File: src/rtl/iopage_master_pkg.sv
`default_nettype none
// ============================================================================
// Module      : iopage_master_pkg
// Description : Shared definitions for the iopage register bus. Holds the
//               bus address/data widths, the initiator state encodings and a
//               helper that forms the device-side address. Device register
//               blocks import this package for the same widths.
// Ports       : none (package)
// Revision    : 1.0 - initial release
// ============================================================================
package iopage_master_pkg;

  localparam int IOPAGE_AW = 13;
  localparam int IOPAGE_DW = 16;

  localparam logic [1:0] ST_IDLE   = 2'd0;
  localparam logic [1:0] ST_SETUP  = 2'd1;
  localparam logic [1:0] ST_STROBE = 2'd2;
  localparam logic [1:0] ST_DONE   = 2'd3;

  // Devices always return a full word, so every access except a byte write
  // presents the even address. A byte write keeps bit0 so the device can
  // pick the lane to update.
  function automatic logic [IOPAGE_AW-1:0] dev_addr(
    input logic [IOPAGE_AW-1:0] addr,
    input logic                 we,
    input logic                 byte_op
  );
    dev_addr = {addr[IOPAGE_AW-1:1], addr[0] & we & byte_op};
  endfunction

endpackage
`default_nettype wire

File: src/rtl/iopage_lane_steer.sv
`default_nettype none
// ============================================================================
// Module      : iopage_lane_steer
// Description : Combinational byte-lane steering for the iopage initiator.
//               Write side replicates the byte onto both lanes; read side
//               selects the addressed byte and zero-extends it.
// Ports       : byte_op   - access is a byte access
//               addr_lsb  - bit0 of the CPU byte address
//               wdata     - CPU write data (byte in [7:0])
//               dev_rdata - full word returned by the devices
//               wr_data   - steered write data toward the devices
//               rd_data   - steered read data toward the CPU
// Revision    : 1.0 - initial release
// ============================================================================
module iopage_lane_steer
  import iopage_master_pkg::*;
(
  input  logic                 byte_op,
  input  logic                 addr_lsb,
  input  logic [IOPAGE_DW-1:0] wdata,
  input  logic [IOPAGE_DW-1:0] dev_rdata,
  output logic [IOPAGE_DW-1:0] wr_data,
  output logic [IOPAGE_DW-1:0] rd_data
);

  // Byte written on both lanes so the device need not look at bit0 to find it.
  assign wr_data = byte_op ? {wdata[7:0], wdata[7:0]} : wdata;

  always_comb begin
    rd_data = dev_rdata;
    if (byte_op) begin
      if (addr_lsb) rd_data = {8'h00, dev_rdata[15:8]};
      else          rd_data = {8'h00, dev_rdata[7:0]};
    end
  end

endmodule
`default_nettype wire

File: src/rtl/iopage_master.sv
`default_nettype none
// ============================================================================
// Module      : iopage_master
// Description : Initiator side of the iopage register bus. Takes single
//               word/byte requests from the CPU, presents address in SETUP,
//               issues one rd/wr strobe, and acknowledges. Accesses that no
//               device decodes within TIMEOUT SETUP cycles complete as NXM.
// Ports       : clk, reset                  - clock, sync active-high reset
//               cpu_req/we/byte/addr/wdata  - CPU request (req sampled in IDLE)
//               cpu_busy/ack/nxm/rdata      - CPU status and read data
//               iopage_addr/rd/wr/byte_op   - device address and strobes
//               data_out                    - write data to devices
//               dev_data_in/decode/stall    - wired-OR device responses
// Revision    : 1.0 - initial release
// ============================================================================
module iopage_master
  import iopage_master_pkg::*;
#(
  parameter int TIMEOUT = 16
) (
  input  logic                 clk,
  input  logic                 reset,
  input  logic                 cpu_req,
  input  logic                 cpu_we,
  input  logic                 cpu_byte,
  input  logic [IOPAGE_AW-1:0] cpu_addr,
  input  logic [IOPAGE_DW-1:0] cpu_wdata,
  output logic                 cpu_busy,
  output logic                 cpu_ack,
  output logic                 cpu_nxm,
  output logic [IOPAGE_DW-1:0] cpu_rdata,
  output logic [IOPAGE_AW-1:0] iopage_addr,
  output logic                 iopage_rd,
  output logic                 iopage_wr,
  output logic                 iopage_byte_op,
  output logic [IOPAGE_DW-1:0] data_out,
  input  logic [IOPAGE_DW-1:0] dev_data_in,
  input  logic                 dev_decode,
  input  logic                 dev_stall
);

  localparam logic [7:0] C_CNT_LAST = 8'(TIMEOUT - 1);

  logic [1:0]           r_state;
  logic [7:0]           r_cnt;
  logic [IOPAGE_AW-1:0] r_addr;
  logic                 r_we;
  logic                 r_byte;
  logic                 r_nxm;
  logic [IOPAGE_DW-1:0] r_wdata;
  logic [IOPAGE_DW-1:0] r_rdata;

  logic [IOPAGE_DW-1:0] w_wr_data;
  logic [IOPAGE_DW-1:0] w_rd_data;
  logic                 w_active;

  iopage_lane_steer u_steer (
    .byte_op   (r_byte),
    .addr_lsb  (r_addr[0]),
    .wdata     (r_wdata),
    .dev_rdata (dev_data_in),
    .wr_data   (w_wr_data),
    .rd_data   (w_rd_data)
  );

  always_ff @(posedge clk) begin
    if (reset) begin
      r_state <= ST_IDLE;
      r_cnt   <= 8'd0;
      r_addr  <= '0;
      r_we    <= 1'b0;
      r_byte  <= 1'b0;
      r_nxm   <= 1'b0;
      r_wdata <= '0;
      r_rdata <= '0;
    end else begin
      case (r_state)
        ST_IDLE: begin
          r_cnt <= 8'd0;
          if (cpu_req) begin
            r_addr  <= cpu_addr;
            r_we    <= cpu_we;
            r_byte  <= cpu_byte;
            r_wdata <= cpu_wdata;
            r_nxm   <= 1'b0;
            r_state <= ST_SETUP;
          end
        end
        ST_SETUP: begin
          if (dev_decode && !dev_stall) begin
            r_state <= ST_STROBE;
          end else if (r_cnt == C_CNT_LAST) begin
            // Nobody answered: finish without a strobe and return zero data.
            r_nxm   <= 1'b1;
            r_rdata <= '0;
            r_state <= ST_DONE;
          end else begin
            r_cnt <= r_cnt + 8'd1;
          end
        end
        ST_STROBE: begin
          if (!r_we) r_rdata <= w_rd_data;
          r_state <= ST_DONE;
        end
        ST_DONE: begin
          r_state <= ST_IDLE;
        end
        default: begin
          r_state <= ST_IDLE;
        end
      endcase
    end
  end

  // Address, qualifier and write data are only driven while an access owns
  // the bus so the wired-OR device side sees zeros otherwise.
  assign w_active       = (r_state == ST_SETUP) || (r_state == ST_STROBE);
  assign iopage_addr    = w_active ? dev_addr(r_addr, r_we, r_byte) : '0;
  assign iopage_byte_op = w_active & r_byte;
  assign data_out       = (w_active && r_we) ? w_wr_data : '0;
  assign iopage_rd      = (r_state == ST_STROBE) && !r_we;
  assign iopage_wr      = (r_state == ST_STROBE) && r_we;

  assign cpu_busy  = (r_state != ST_IDLE);
  assign cpu_ack   = (r_state == ST_DONE);
  assign cpu_nxm   = cpu_ack & r_nxm;
  assign cpu_rdata = r_rdata;

endmodule
`default_nettype wire

File: config.mk
export PLATFORM = asap7
export DESIGN_NAME = iopage_master
export DESIGN_NICKNAME = d
export VERILOG_FILES = /design/src/rtl/iopage_master_pkg.sv /design/src/rtl/iopage_lane_steer.sv /design/src/rtl/iopage_master.sv
export SDC_FILE = /design/constraint.sdc
export NUM_CORES = 1
export LEC_CHECK = 0
export ABC_AREA = 0
export BUFFER_PORTS_ARGS = -buffer_cell BUFx3_ASAP7_75t_R
export CORE_MARGIN = 1.5
export CORE_UTILIZATION = 48
export CORNER = TC
export CTS_BUF_LIST = BUFx8_ASAP7_75t_R BUFx16f_ASAP7_75t_R
export DETAILED_ROUTE_END_ITERATION = 10
export HOLD_SLACK_MARGIN = 3.0
export PLACE_DENSITY = 0.78
export SLEW_MARGIN = 20
export SYNTH_ARGS = -nofsm -noshare
export SYNTH_HDL_FRONTEND = slang
export SYNTH_SLANG_ARGS = --single-unit
File: constraint.sdc
# times in ps, capacitances in fF
create_clock -name clk -period 269 [get_ports clk]
set_clock_uncertainty 10 [all_clocks]
set_input_delay 53.8 -clock clk [delete_from_list [all_inputs] [get_ports clk]]
set_output_delay 53.8 -clock clk [all_outputs]
set_load 3 [all_outputs]
## Word-level counts from Yosys, hierarchy flattened

Index checks and enable logic that the tools add are counted.
Widths: inputs -> output; s select.

- Logic and storage cells: 59
- Output and inout bits: 51
- Register bits: 58

- Eq/ne operators: 10
- $add $sub $neg: 1
- Multiplexer cells: 20
- Reduce and logical (&&, ||, !) cells: 16
- Bitwise operators: 4

Operators with widths:

| cell | count |
|---|---|
| $mux 16 | 6 |
| $pmux 16 s2 | 1 |
| $mux 8 | 3 |
| $pmux 8 s2 | 1 |
| $mux 13 | 1 |
| $ne 2x2->1 const B | 5 |
| $add 8x1->8 const B | 1 |
| $eq 8x4->1 const B | 1 |
| $pmux 2 s4 | 1 |
| $reduce_and 4->1 | 2 |
| $mux 2 | 3 |
| $reduce_bool 2->1 | 3 |
| $and 1x1->1 | 4 |
| $eq 2x2->1 const B | 2 |
| $logic_and 1x1->1 | 4 |
| $reduce_and 2->1 | 2 |
| $mux 1 | 3 |
| $ne 3x3->1 const B | 1 |
| $reduce_and 3->1 | 1 |
| $eq 2x1->1 const B | 1 |
| $logic_not 1->1 | 2 |
| $logic_not 2->1 | 1 |
| $pmux 1 s2 | 1 |
| $logic_or 1x1->1 | 1 |

## Depth between registers and ports, before layout

Gate-level depths: netlist of the first run.

- Word-level depth: 4
- Gate-level depth with buffers: 7
- Depth with buffers taken out: 4

## By module

A second synthesis of the first run with hierarchy kept.

- Cells, all modules: 410
- Area, all modules: 48.027 µm²

Modules (own cells, without submodules):

| module | sequential area each (µm²) | instances | area an instance (µm²) | cells an instance |
|---|---|---|---|---|
| iopage_master | 16.913 | 1 | 43.055 | 356 |
| iopage_lane_steer | 0.000 | 1 | 4.972 | 54 |

## Worst setup path after synthesis of the first run

No wires, ideal clock.

- Path kind: register -> register
- From: register r_cnt[2]
- To: register r_rdata[10] (netlist: cpu_rdata[10])
- Library setup time: 17.0 ps
- Clock period less this slack: 301.4 ps
- Arrival: 274.5 ps
- Buffers on the path: 2
- Setup slack: -32.4 ps
- Stages on the path, launching flop included: 7
- Cells stage by stage: DFFHQNx1 -> OR4x1 -> OR5x1 -> BUFx3 -> OAI21x1 -> BUFx6f -> AO21x2

- Cells in the longest elaborated chain, start to end: 3

RTL lines:

| what | line | text |
|---|---|---|
| from (decl) | iopage_master.sv:45 | `logic [7:0] r_cnt;` |
| from (signal assigned) | iopage_master.sv:98 | `r_cnt <= r_cnt + 8'd1;` |
| $eq 8x4->1 | iopage_master.sv:92 | `end else if (r_cnt == C_CNT_LAST) begin` |
| $ne 2x2->1 (no line) | -- |  |
| $reduce_and 4->1 (no line) | -- |  |
| to (signal assigned) | iopage_master.sv:102 | `if (!r_we) r_rdata <= w_rd_data;` |
| to (decl) | iopage_master.sv:51 | `logic [IOPAGE_DW-1:0] r_rdata;` |

No other way between the ends.
A chain may end at the register's enable or synchronous reset.

## Worst setup path in the final report of the first run

- From: register r_state[1]
- To: output data_out[9]

- Cells in the longest elaborated chain, start to end: 4
- Elaborated cells on any way between the ends: 5
- Those cells by class: eq/ne: 2; mux: 1; reduce/logical: 2

RTL lines:

| what | line | text |
|---|---|---|
| from (decl) | iopage_master.sv:44 | `logic [1:0] r_state;` |
| from (signal assigned) | iopage_master.sv:68 | `r_state <= ST_IDLE;` |
| from (signal assigned) | iopage_master.sv:86 | `r_state <= ST_SETUP;` |
| from (signal assigned) | iopage_master.sv:91 | `r_state <= ST_STROBE;` |
| $eq 2x1->1 or $eq 2x2->1 (tied branches) | iopage_master.sv:117 | `assign w_active = (r_state == ST_SETUP) \|\| (r_state == ST_STROBE);` |
| $logic_or 1x1->1 (*) | iopage_master.sv:117 |  |
| $logic_and 1x1->1 (*) | iopage_master.sv:120 | `assign data_out = (w_active && r_we) ? w_wr_data : '0;` |
| $mux 16 (*) | iopage_master.sv:120 |  |
| to (decl) | iopage_master.sv:36 | `output logic [IOPAGE_DW-1:0] data_out,` |

Mark *: on every way between the ends. The rest lies on a longest branch, timed or not.

==> flow_summary.json, run 1 <==
{
  "min_path_type": "in -> reg",
  "die_x_um": 12.8,
  "preCtsSetupSlack_ps": 8.71,
  "setup_violations": 33,
  "via_per_inst": 6.83,
  "h-tree-depth": 3,
  "die_h_um": 12.8,
  "cp.required_ps": 205,
  "clkTransAtPathRegs_ps": 15,
  "status": "finished with violations",
  "wl_m3_um": 523,
  "drive_gt1_frac": 0.564,
  "syn_area_per_cell_um2": 0.123,
  "grt_pass1_wl_um": 1790,
  "placed_area_um2": 57.1,
  "clock_path_buffers": 2,
  "worst_pin_slew_ps": 95.2,
  "ctsHoldBuffers": 0,
  "ir_worst_vdd_mv": 3.88,
  "yosysWarnings": 1,
  "r2r_setup_slack_ps": 6,
  "dr.pass1.iters": 4,
  "routed_wl_um": 1120,
  "drcViolationCount": 0,
  "area_growth_pct": 39.9,
  "io_pins": 103,
  "max_freq_ghz": 3.26,
  "dr.first_iter.drc_count": 88,
  "syn_inst": 374,
  "nets": 554,
  "relSlewSlack": 0.702,
  "end_kind": "output port",
  "yosysUniqueCellTypes": 28,
  "fin_ws_ps": -37.4,
  "crit_buf_inv": 1,
  "wl_per_cell_um": 1.94,
  "period_needed_ps": 306,
  "ys_ff_latch": 58,
  "start_util": 0.499,
  "syn_nets": 426,
  "n_antenna_cell": 0,
  "final_cells": 577,
  "fin_tns_setup_ps": -1038,
  "cpPeakStageDelay_ps": 58,
  "m4_length_um": 141,
  "hold_viol_final": 0,
  "rows": 35,
  "start_kind": "register",
  "syn_area_um2": 45.9,
  "worstPathCellList": "XNOR2x2, NOR2x2, OA211x2, BUFx6f",
  "dp.cells": 540,
  "ant_nets": 0,
  "maxUsedRoutingLayer": "M5",
  "powerDensity_nw_per_um2": 12700,
  "grt_max_degree": 41,
  "ys_seq_area_frac": 0.369,
  "wl_m2_um": 410,
  "grt-ovfl-total": 0,
  "numCtsBuffers": 9,
  "stdcell_area_um2": 64.2,
  "critPathMaxFanout": 9,
  "fp.coreArea_um2": 91.9,
  "dieArea_um2": 163,
  "drv_slew": 0,
  "p_leak_nw": 71.6,
  "failed_checks": "setup timing",
  "rsz0062_at_grt": "true",
  "vias": 3939,
  "clock_latency_ps": 51,
  "slowest_stage": "DFFHQNx1",
  "maxCapViolations": 0,
  "crit_type": "reg -> out",
  "grt_usage": 0.0834,
  "place.gp.congestion": 0.571,
  "cts_tree": "done",
  "worst_ep_arrival_time_ps": 243,
  "power_mw": 0.816,
  "cts_root_buf": "BUFx8",
  "fill_cells": 473,
  "hpwlAfterDp_um": 799,
  "grt_pass1_vias": 3704,
  "path_delay_family": "flip-flops",
  "cts_sinks": 58,
  "min_period_over_period": 1.14,
  "place.port_buffers": 102
}
## kinds of logic (layout without fill, tap and decap cells)
logic type / count (synthesis) / count (layout) / share of synthesized area
buffers and inverters: 74 / 206 / 0.0957
AOI/OAI and AO/OA: 113 / 113 / 0.283
DFF: 58 / 58 / 0.369
xor gates and xnor gates: 1 / 1 / 0.00350
and+or+nand+nor: 128 / 129 / 0.249
## registers in the layout (all words and copies together), names as in the netlist
register,count
r_state,2
cpu_rdata,16
r_byte,1
r_nxm,1
r_addr,13
r_we,1
r_cnt,8
r_wdata,16
## routing by layer
metal | up-vias | GRT usage
M3 | 305 | 0.158
M5 | 0 | 0.0308
M6 | 0 | 0
M2 | 2032 | 0.176
M4 | 59 | 0.0450
M7 | - | 0
M1 | 1543 | -
## placed cells by master (no fill, tap or decap), types with 2 or more instances in the layout
cell | synthesis | routed
AND2x2 | 18 | 13
AND2x4 | 0 | 5
AND3x1 | 12 | 11
AND4x1 | 3 | 3
AND5x1 | 3 | 3
AO21x1 | 16 | 16
AO21x2 | 10 | 10
AO32x1 | 3 | 3
AOI211x1 | 6 | 6
BUFx12f | 0 | 2
BUFx16f | 0 | 2
BUFx3 | 3 | 113
BUFx4f | 0 | 2
BUFx6f | 2 | 32
BUFx8 | 0 | 11
DFFHQNx1 | 58 | 58
INVx1 | 41 | 39
INVx3 | 0 | 2
INVx4 | 0 | 2
NAND2x1 | 32 | 31
NOR2x1 | 37 | 34
NOR2x2 | 0 | 4
OA211x2 | 59 | 59
OA21x2 | 13 | 13
OR2x2 | 11 | 11
OR3x1 | 8 | 8
OR4x1 | 2 | 2
OR5x1 | 2 | 2
## power by group
group / internal [mW] / leakage, nW / total (mW) / switching [mW]
combinational: 0.116 / 54.9 / 0.224 / 0.108
sequential: 0.285 / 12.9 / 0.300 / 0.0145
clock: 0.191 / 3.80 / 0.292 / 0.101
total: 0.593 / 71.6 / 0.816 / 0.224
## area by class of cell
type	instances	area (um2)	share of cell area
Sequential cell	58	16.9	0.264
Clock inverter	3	0.175	0.00273
Clock buffer	13	2.57	0.0400
Multi-Input combinational cell	243	25.3	0.394
Tap cell	70	2.04	0.0318
Inverter	41	1.91	0.0298
Timing Repair Buffer	149	15.3	0.239
## synth_stat cells (all sizes together)
| master | number | share of area |
|---|---|---|
| OA211 | 59 | 0.15 |
| DFFHQN | 58 | 0.37 |
| INV | 41 | 0.039 |
| NOR2 | 37 | 0.071 |
| BUF | 33 | 0.057 |
| NAND2 | 32 | 0.061 |
| AO21 | 26 | 0.053 |
| AND2 | 18 | 0.034 |
| OA21 | 13 | 0.029 |
| AND3 | 12 | 0.023 |
| OR2 | 11 | 0.021 |
| OR3 | 8 | 0.015 |
| AOI211 | 6 | 0.023 |
| AND4 | 3 | 0.0067 |
| AND5 | 3 | 0.0076 |
| AO32 | 3 | 0.0076 |
| OR4 | 2 | 0.0045 |
| OR5 | 2 | 0.0051 |
| AO211 | 1 | 0.0051 |
| AO221 | 1 | 0.0032 |
| AOI21 | 1 | 0.0025 |
| AOI221 | 1 | 0.0045 |
| OAI21 | 1 | 0.0025 |
| OAI22 | 1 | 0.0032 |
| XNOR2 | 1 | 0.0035 |
## per-stage QoR
step | util | hold slack (ps)
3_5_place_dp | 0.622 | 56.7
4_1_cts | 0.685 | 21.1
2_1_floorplan | - | 51.1
3_3_place_gp | 0.622 | 55.4
6_report | 0.699 | 22.1
5_1_grt | 0.699 | 20.0
## path summary, 6_finish.rpt
path	cells after the start	to	from
worst min-delay path	2	r_wdata[5]	cpu_wdata[5]
worst max register to register	5	cpu_rdata[9]	r_cnt[3]
worst max-delay path	4	data_out[9]	r_state[1]
worst min register to register	1	r_cnt[7]	r_cnt[7]
## repair_timing
item,4_1_cts,5_1_grt
gates resized for setup,39,19
setup buffers,12,10
pin swaps,12,10
cloned,1,0
setup endpoints to repair,33,54
Note: power is estimated with default switching activity, not from simulation.
==> run 2, diff against run 1 <==
--- a/config.mk
+++ b/config.mk
@@ -8,12 +8,11 @@
 export ABC_AREA = 0
 export BUFFER_PORTS_ARGS = -buffer_cell BUFx3_ASAP7_75t_R
 export CORE_MARGIN = 1.5
-export CORE_UTILIZATION = 48
+export CORE_UTILIZATION = 25
 export CORNER = TC
 export CTS_BUF_LIST = BUFx8_ASAP7_75t_R BUFx16f_ASAP7_75t_R
 export DETAILED_ROUTE_END_ITERATION = 10
 export HOLD_SLACK_MARGIN = 3.0
-export PLACE_DENSITY = 0.78
 export SLEW_MARGIN = 20
 export SYNTH_ARGS = -nofsm -noshare
 export SYNTH_HDL_FRONTEND = slang
==> run 2 against run 1 <==
Effect of this change: the run still ends with setup timing unresolved; sequential share of layout area is 0.16 points lower; die area is 68% higher; core utilization is 34 points lower; power is 4.2% lower; setup slack better by 2.3 ps; largest cell class unchanged.
==> flow_summary.json, run 2 (synthesis results as in run 1) <==
{
  "status": "finished with violations",
  "failed_checks": "setup timing",
  "min_path_type": "in -> reg",
  "place.gp.congestion": 0.549,
  "worst_ep_arrival_time_ps": 240,
  "crit_buf_inv": 1,
  "cts_root_buf": "BUFx8",
  "io_pins": 103,
  "rows": 49,
  "worstPathCellList": "XNOR2x2, NOR2x1, OA211x2, BUFx3",
  "via_per_inst": 6.54,
  "n_antenna_cell": 0,
  "fin_ws_ps": -35.1,
  "grt.m3_usage": 0.104,
  "grt_pass1_vias": 3816,
  "cts_sinks": 58,
  "place.port_buffers": 102,
  "critPathMaxFanout": 4,
  "fin_util": 0.362,
  "fp.coreArea_um2": 179,
  "slowest_stage": "DFFHQNx1",
  "clock_latency_ps": 53,
  "relSlewSlack": 0.705,
  "pwr-share-comb": 0.296,
  "area_growth_pct": 40.8,
  "crit_cells": 4,
  "final_cells": 599,
  "power_mw": 0.782,
  "p_int_mw": 0.549,
  "grt-ovfl-total": 0,
  "routed_wl_um": 1310,
  "worst_pin_slew_ps": 94.4,
  "cp.required_ps": 205,
  "ir_worst_vdd_mv": 2.86,
  "period_needed_ps": 304,
  "wl_per_cell_um": 2.18,
  "powerDensity_nw_per_um2": 12100,
  "layout_commonest_cell": "BUFx3",
  "whs_path_depth": 2,
  "die_h_um": 16.5,
  "min_period_over_period": 1.13,
  "vias": 3918,
  "fin_tns_setup_ps": -1020,
  "nets": 548,
  "preCtsSetupSlack_ps": 6.02,
  "start_kind": "register",
  "sequentialPowerShare": 0.382,
  "cpPeakStageDelay_ps": 57,
  "max_freq_ghz": 3.29,
  "ant_nets": 0,
  "drv_slew": 0,
  "setup_violations": 40,
  "use_m2": 0.117,
  "drive_gt1_frac": 0.561,
  "reg2regPathDepth": 5,
  "cts_tree": "done",
  "switching_share": 0.298,
  "grt_pass1_wl_um": 1990,
  "use_m4": 0.0308,
  "rsz0062_at_grt": "true",
  "h-tree-depth": 3,
  "path_delay_family": "flip-flops",
  "clockPowerShare": 0.322,
  "die_x_um": 16.5,
  "hold_viol_final": 0,
  "ctsHoldBuffers": 0,
  "drcViolationCount": 0,
  "busiest_layer": "M2",
  "end_kind": "output port",
  "clock_path_buffers": 2,
  "crit_type": "reg -> out",
  "dp.cells": 566,
  "numCtsBuffers": 9,
  "start_util": 0.257,
  "dr.pass1.iters": 4,
  "clkTransAtPathRegs_ps": 15,
  "grt_max_degree": 54,
  "p_leak_nw": 70.6,
  "final_cell_mix": "BUFx3, OA211x2, DFFHQNx1",
  "grt_usage": 0.0558,
  "maxCapViolations": 0,
  "power_switching_mw": 0.233,
  "hpwlAfterDp_um": 892,
  "r2r_setup_slack_ps": -3,
  "dieArea_um2": 274,
  "dr.first_iter.drc_count": 59
}
run 2: changes by cell type in the layout (fill, tap and decap cells not counted), sizes merged:
cell,change
INV,+2
NOR2,+1
BUF,-9
run 2: stage by stage:
step	hold slack, ps	area [um2]
6_report	20.9	64.6
3_3_place_gp	53.7	57.9
3_5_place_dp	53.4	57.9
4_1_cts	19.2	63.2
2_1_floorplan	51.1	45.9
5_1_grt	17.5	64.6
run 2: area by class of cell:
cell class / count / area [um2]
Clock buffer: 11 / 1.92
Fill cell: 859 / 114
Tap cell: 98 / 2.86
Inverter: 41 / 1.88
Sequential cell: 58 / 16.9
Timing Repair Buffer: 142 / 15.2
Multi-Input combinational cell: 244 / 25.5
Clock inverter: 5 / 0.350
run 2: power groups by stage:
stage	Combinational, mW	Clock, mW	Sequential, mW
after global placement	0.192	0	0.306
after global routing	0.243	0.264	0.299
final	0.232	0.252	0.298
after floorplan	0.138	0	0.305
after detailed placement	0.193	0	0.306
after CTS	0.220	0.255	0.298
run 2: worst paths after layout:
path                start       endpoint
max            r_state[1]   data_out[14]
min          cpu_wdata[7]     r_wdata[7]
max reg2reg      r_cnt[3]  cpu_rdata[13]
min reg2reg      r_cnt[7]       r_cnt[7]
run 2: layer usage:
metal  share of wire  vias up  wire length, um
M1                 -     1532                -
M2              0.38     2069              497
M3              0.47      247              611
M4              0.10       70              136
M5             0.045        0               59
M6                 0        0                0
M7                 0        -                0
run 2: repair_timing:
item,in CTS,in global routing
setup endpoints to repair,34,75
setup buffers,9,2
cloned,2,4
resized for setup,42,18
pin swaps,23,13
==> run 3, diff against run 2 <==
--- a/config.mk
+++ b/config.mk
@@ -17,3 +17,4 @@
 export SYNTH_ARGS = -nofsm -noshare
 export SYNTH_HDL_FRONTEND = slang
 export SYNTH_SLANG_ARGS = --single-unit
+export TNS_END_PERCENT = 1
==> run 3 against run 2 <==
Effect of this change: the run still ends with setup timing unresolved; critical path depth grew 1; cell area shrank 3.0%; maximum frequency is 0.79% lower; sequential share of layout area is 0.80 points higher; clock-buffer cell count grew 3; global-route usage is 0.26 points lower; core utilization down 1.1 points; final cell count is 1.7% lower; clock power is 27% higher; setup slack worse by 2.4 ps; flip-flop and latch count did not move; highest routed layer unchanged.
==> flow_summary.json, run 3 (synthesis results as in run 1) <==
{
  "slowest_stage": "DFFHQNx1",
  "io_pins": 103,
  "clock_path_buffers": 2,
  "cts_sinks": 58,
  "fin_util": 0.351,
  "vias": 3867,
  "pwr-share-comb": 0.249,
  "dieArea_um2": 274,
  "sequentialPowerShare": 0.362,
  "worst_pin_slew_ps": 86.1,
  "status": "finished with violations",
  "cts_root_buf": "BUFx8",
  "hold_viol_final": 0,
  "power_mw": 0.825,
  "cp.required_ps": 205,
  "min_path_type": "in -> reg",
  "cts_tree": "done",
  "final_cells": 589,
  "dr.pass1.iters": 4,
  "switching_share": 0.270,
  "start_util": 0.257,
  "failed_checks": "setup timing",
  "grt_max_degree": 41,
  "via_per_inst": 6.57,
  "die_x_um": 16.5,
  "path_delay_family": "flip-flops",
  "n_antenna_cell": 0,
  "max_freq_ghz": 3.26,
  "h-tree-depth": 3,
  "crit_buf_inv": 2,
  "crit_type": "reg -> out",
  "clkTransAtPathRegs_ps": 15,
  "timing.hold.ws_ps": 20.9,
  "place.gp.congestion": 0.533,
  "min_period_over_period": 1.14,
  "routed_wl_um": 1220,
  "grt-ovfl-total": 0,
  "fin_ws_ps": -37.5,
  "dp.cells": 568,
  "grt_usage": 0.0532,
  "setup_violations": 42,
  "maxCapViolations": 0,
  "ant_nets": 0,
  "end_kind": "output port",
  "area_growth_pct": 36.6,
  "drv_slew": 0,
  "hpwlAfterDp_um": 889,
  "rsz0062_at_grt": "true",
  "p_leak_nw": 66.7,
  "drcViolationCount": 0,
  "power_switching_mw": 0.223,
  "powerDensity_nw_per_um2": 13200,
  "critPathMaxFanout": 4,
  "worstPathCellList": "XNOR2x2, NOR2x2, BUFx3, OA211x2, BUFx6f",
  "drive_gt1_frac": 0.546,
  "wl_per_cell_um": 2.06,
  "relSlewSlack": 0.731,
  "grt_pass1_wl_um": 1880,
  "period_needed_ps": 307,
  "p_int_mw": 0.602,
  "fp.coreArea_um2": 179,
  "cpPeakStageDelay_ps": 56,
  "die_h_um": 16.5,
  "nets": 539,
  "start_kind": "register",
  "final_cell_mix": "BUFx3, OA211x2, DFFHQNx1",
  "rows": 49,
  "place.port_buffers": 102,
  "clock_latency_ps": 53,
  "worst_ep_arrival_time_ps": 243,
  "layout_commonest_cell": "BUFx3",
  "grt_pass1_vias": 3624,
  "numCtsBuffers": 9,
  "ir_worst_vdd_mv": 2.97,
  "dr.first_iter.drc_count": 89,
  "clockPowerShare": 0.389
}
run 3: cell types whose count changed in the layout (fill, tap and decap cells not counted), sizes merged:
cell / delta
NOR2: -2
BUF: -4
INV: -4
run 3: final timing paths:
| check | slack, ps | start | endpoint | depth (start not counted) |
|---|---|---|---|---|
| max | -38 | r_state[1] | data_out[10] | 5 |
| min | 21 | cpu_wdata[4] | r_wdata[4] | 2 |
| max reg2reg | -1 | r_cnt[2] | cpu_rdata[11] | 5 |
| min reg2reg | 55 | r_cnt[7] | r_cnt[7] | 1 |
run 3: per-stage QoR:
| stage | TNS (ps) | area [um2] | setup slack [ps] |
|---|---|---|---|
| 2_1_floorplan | -307 | 45.9 | -23.7 |
| 3_3_place_gp | 0 | 58.2 | 4.30 |
| 3_5_place_dp | 0 | 58.2 | 2.41 |
| 4_1_cts | -1191 | 62.1 | -42.7 |
| 5_1_grt | -1421 | 62.6 | -45.5 |
| 6_report | -1061 | 62.6 | -37.5 |
run 3: final cells by class:
class | count | area [um2]
Timing Repair Buffer | 135 | 13.3
Inverter | 41 | 1.84
Tap cell | 98 | 2.86
Clock inverter | 1 | 0.0583
Multi-Input combinational cell | 242 | 24.8
Sequential cell | 58 | 16.9
Clock buffer | 14 | 2.89
Fill cell | 841 | 116
run 3: what timing repair did:
action,4_1_cts,5_1_grt
cloned,1,1
setup buffers,0,4
pin swaps,2,3
setup endpoints to repair,34,54
hold buffers,0,0
gates resized for setup,20,3
run 3: power by group through the flow:
stage,Combinational [mW],Sequential (mW),Clock (mW)
global placement,0.194,0.306,0
floorplan,0.137,0.305,0
finish,0.205,0.298,0.321
global route,0.216,0.299,0.333
CTS,0.203,0.299,0.326
detailed placement,0.195,0.306,0
run 3: worst reg2reg max path, stage delays in order, from the launching register on:
cell      delay [ps]
DFFHQNx1          54
OR4x1             53
OR5x1             58
BUFx6f            31
OA211x2           35
AO21x2            25
run 3: layer usage:
metal  part of all wire  wire length (um)  GRT usage
M3                 0.43               527     0.0925
M6                    0                 0          0
M2                 0.40               492      0.118
M7                    0                 0          0
M5                0.050                61     0.0240
M4                 0.11               133     0.0272
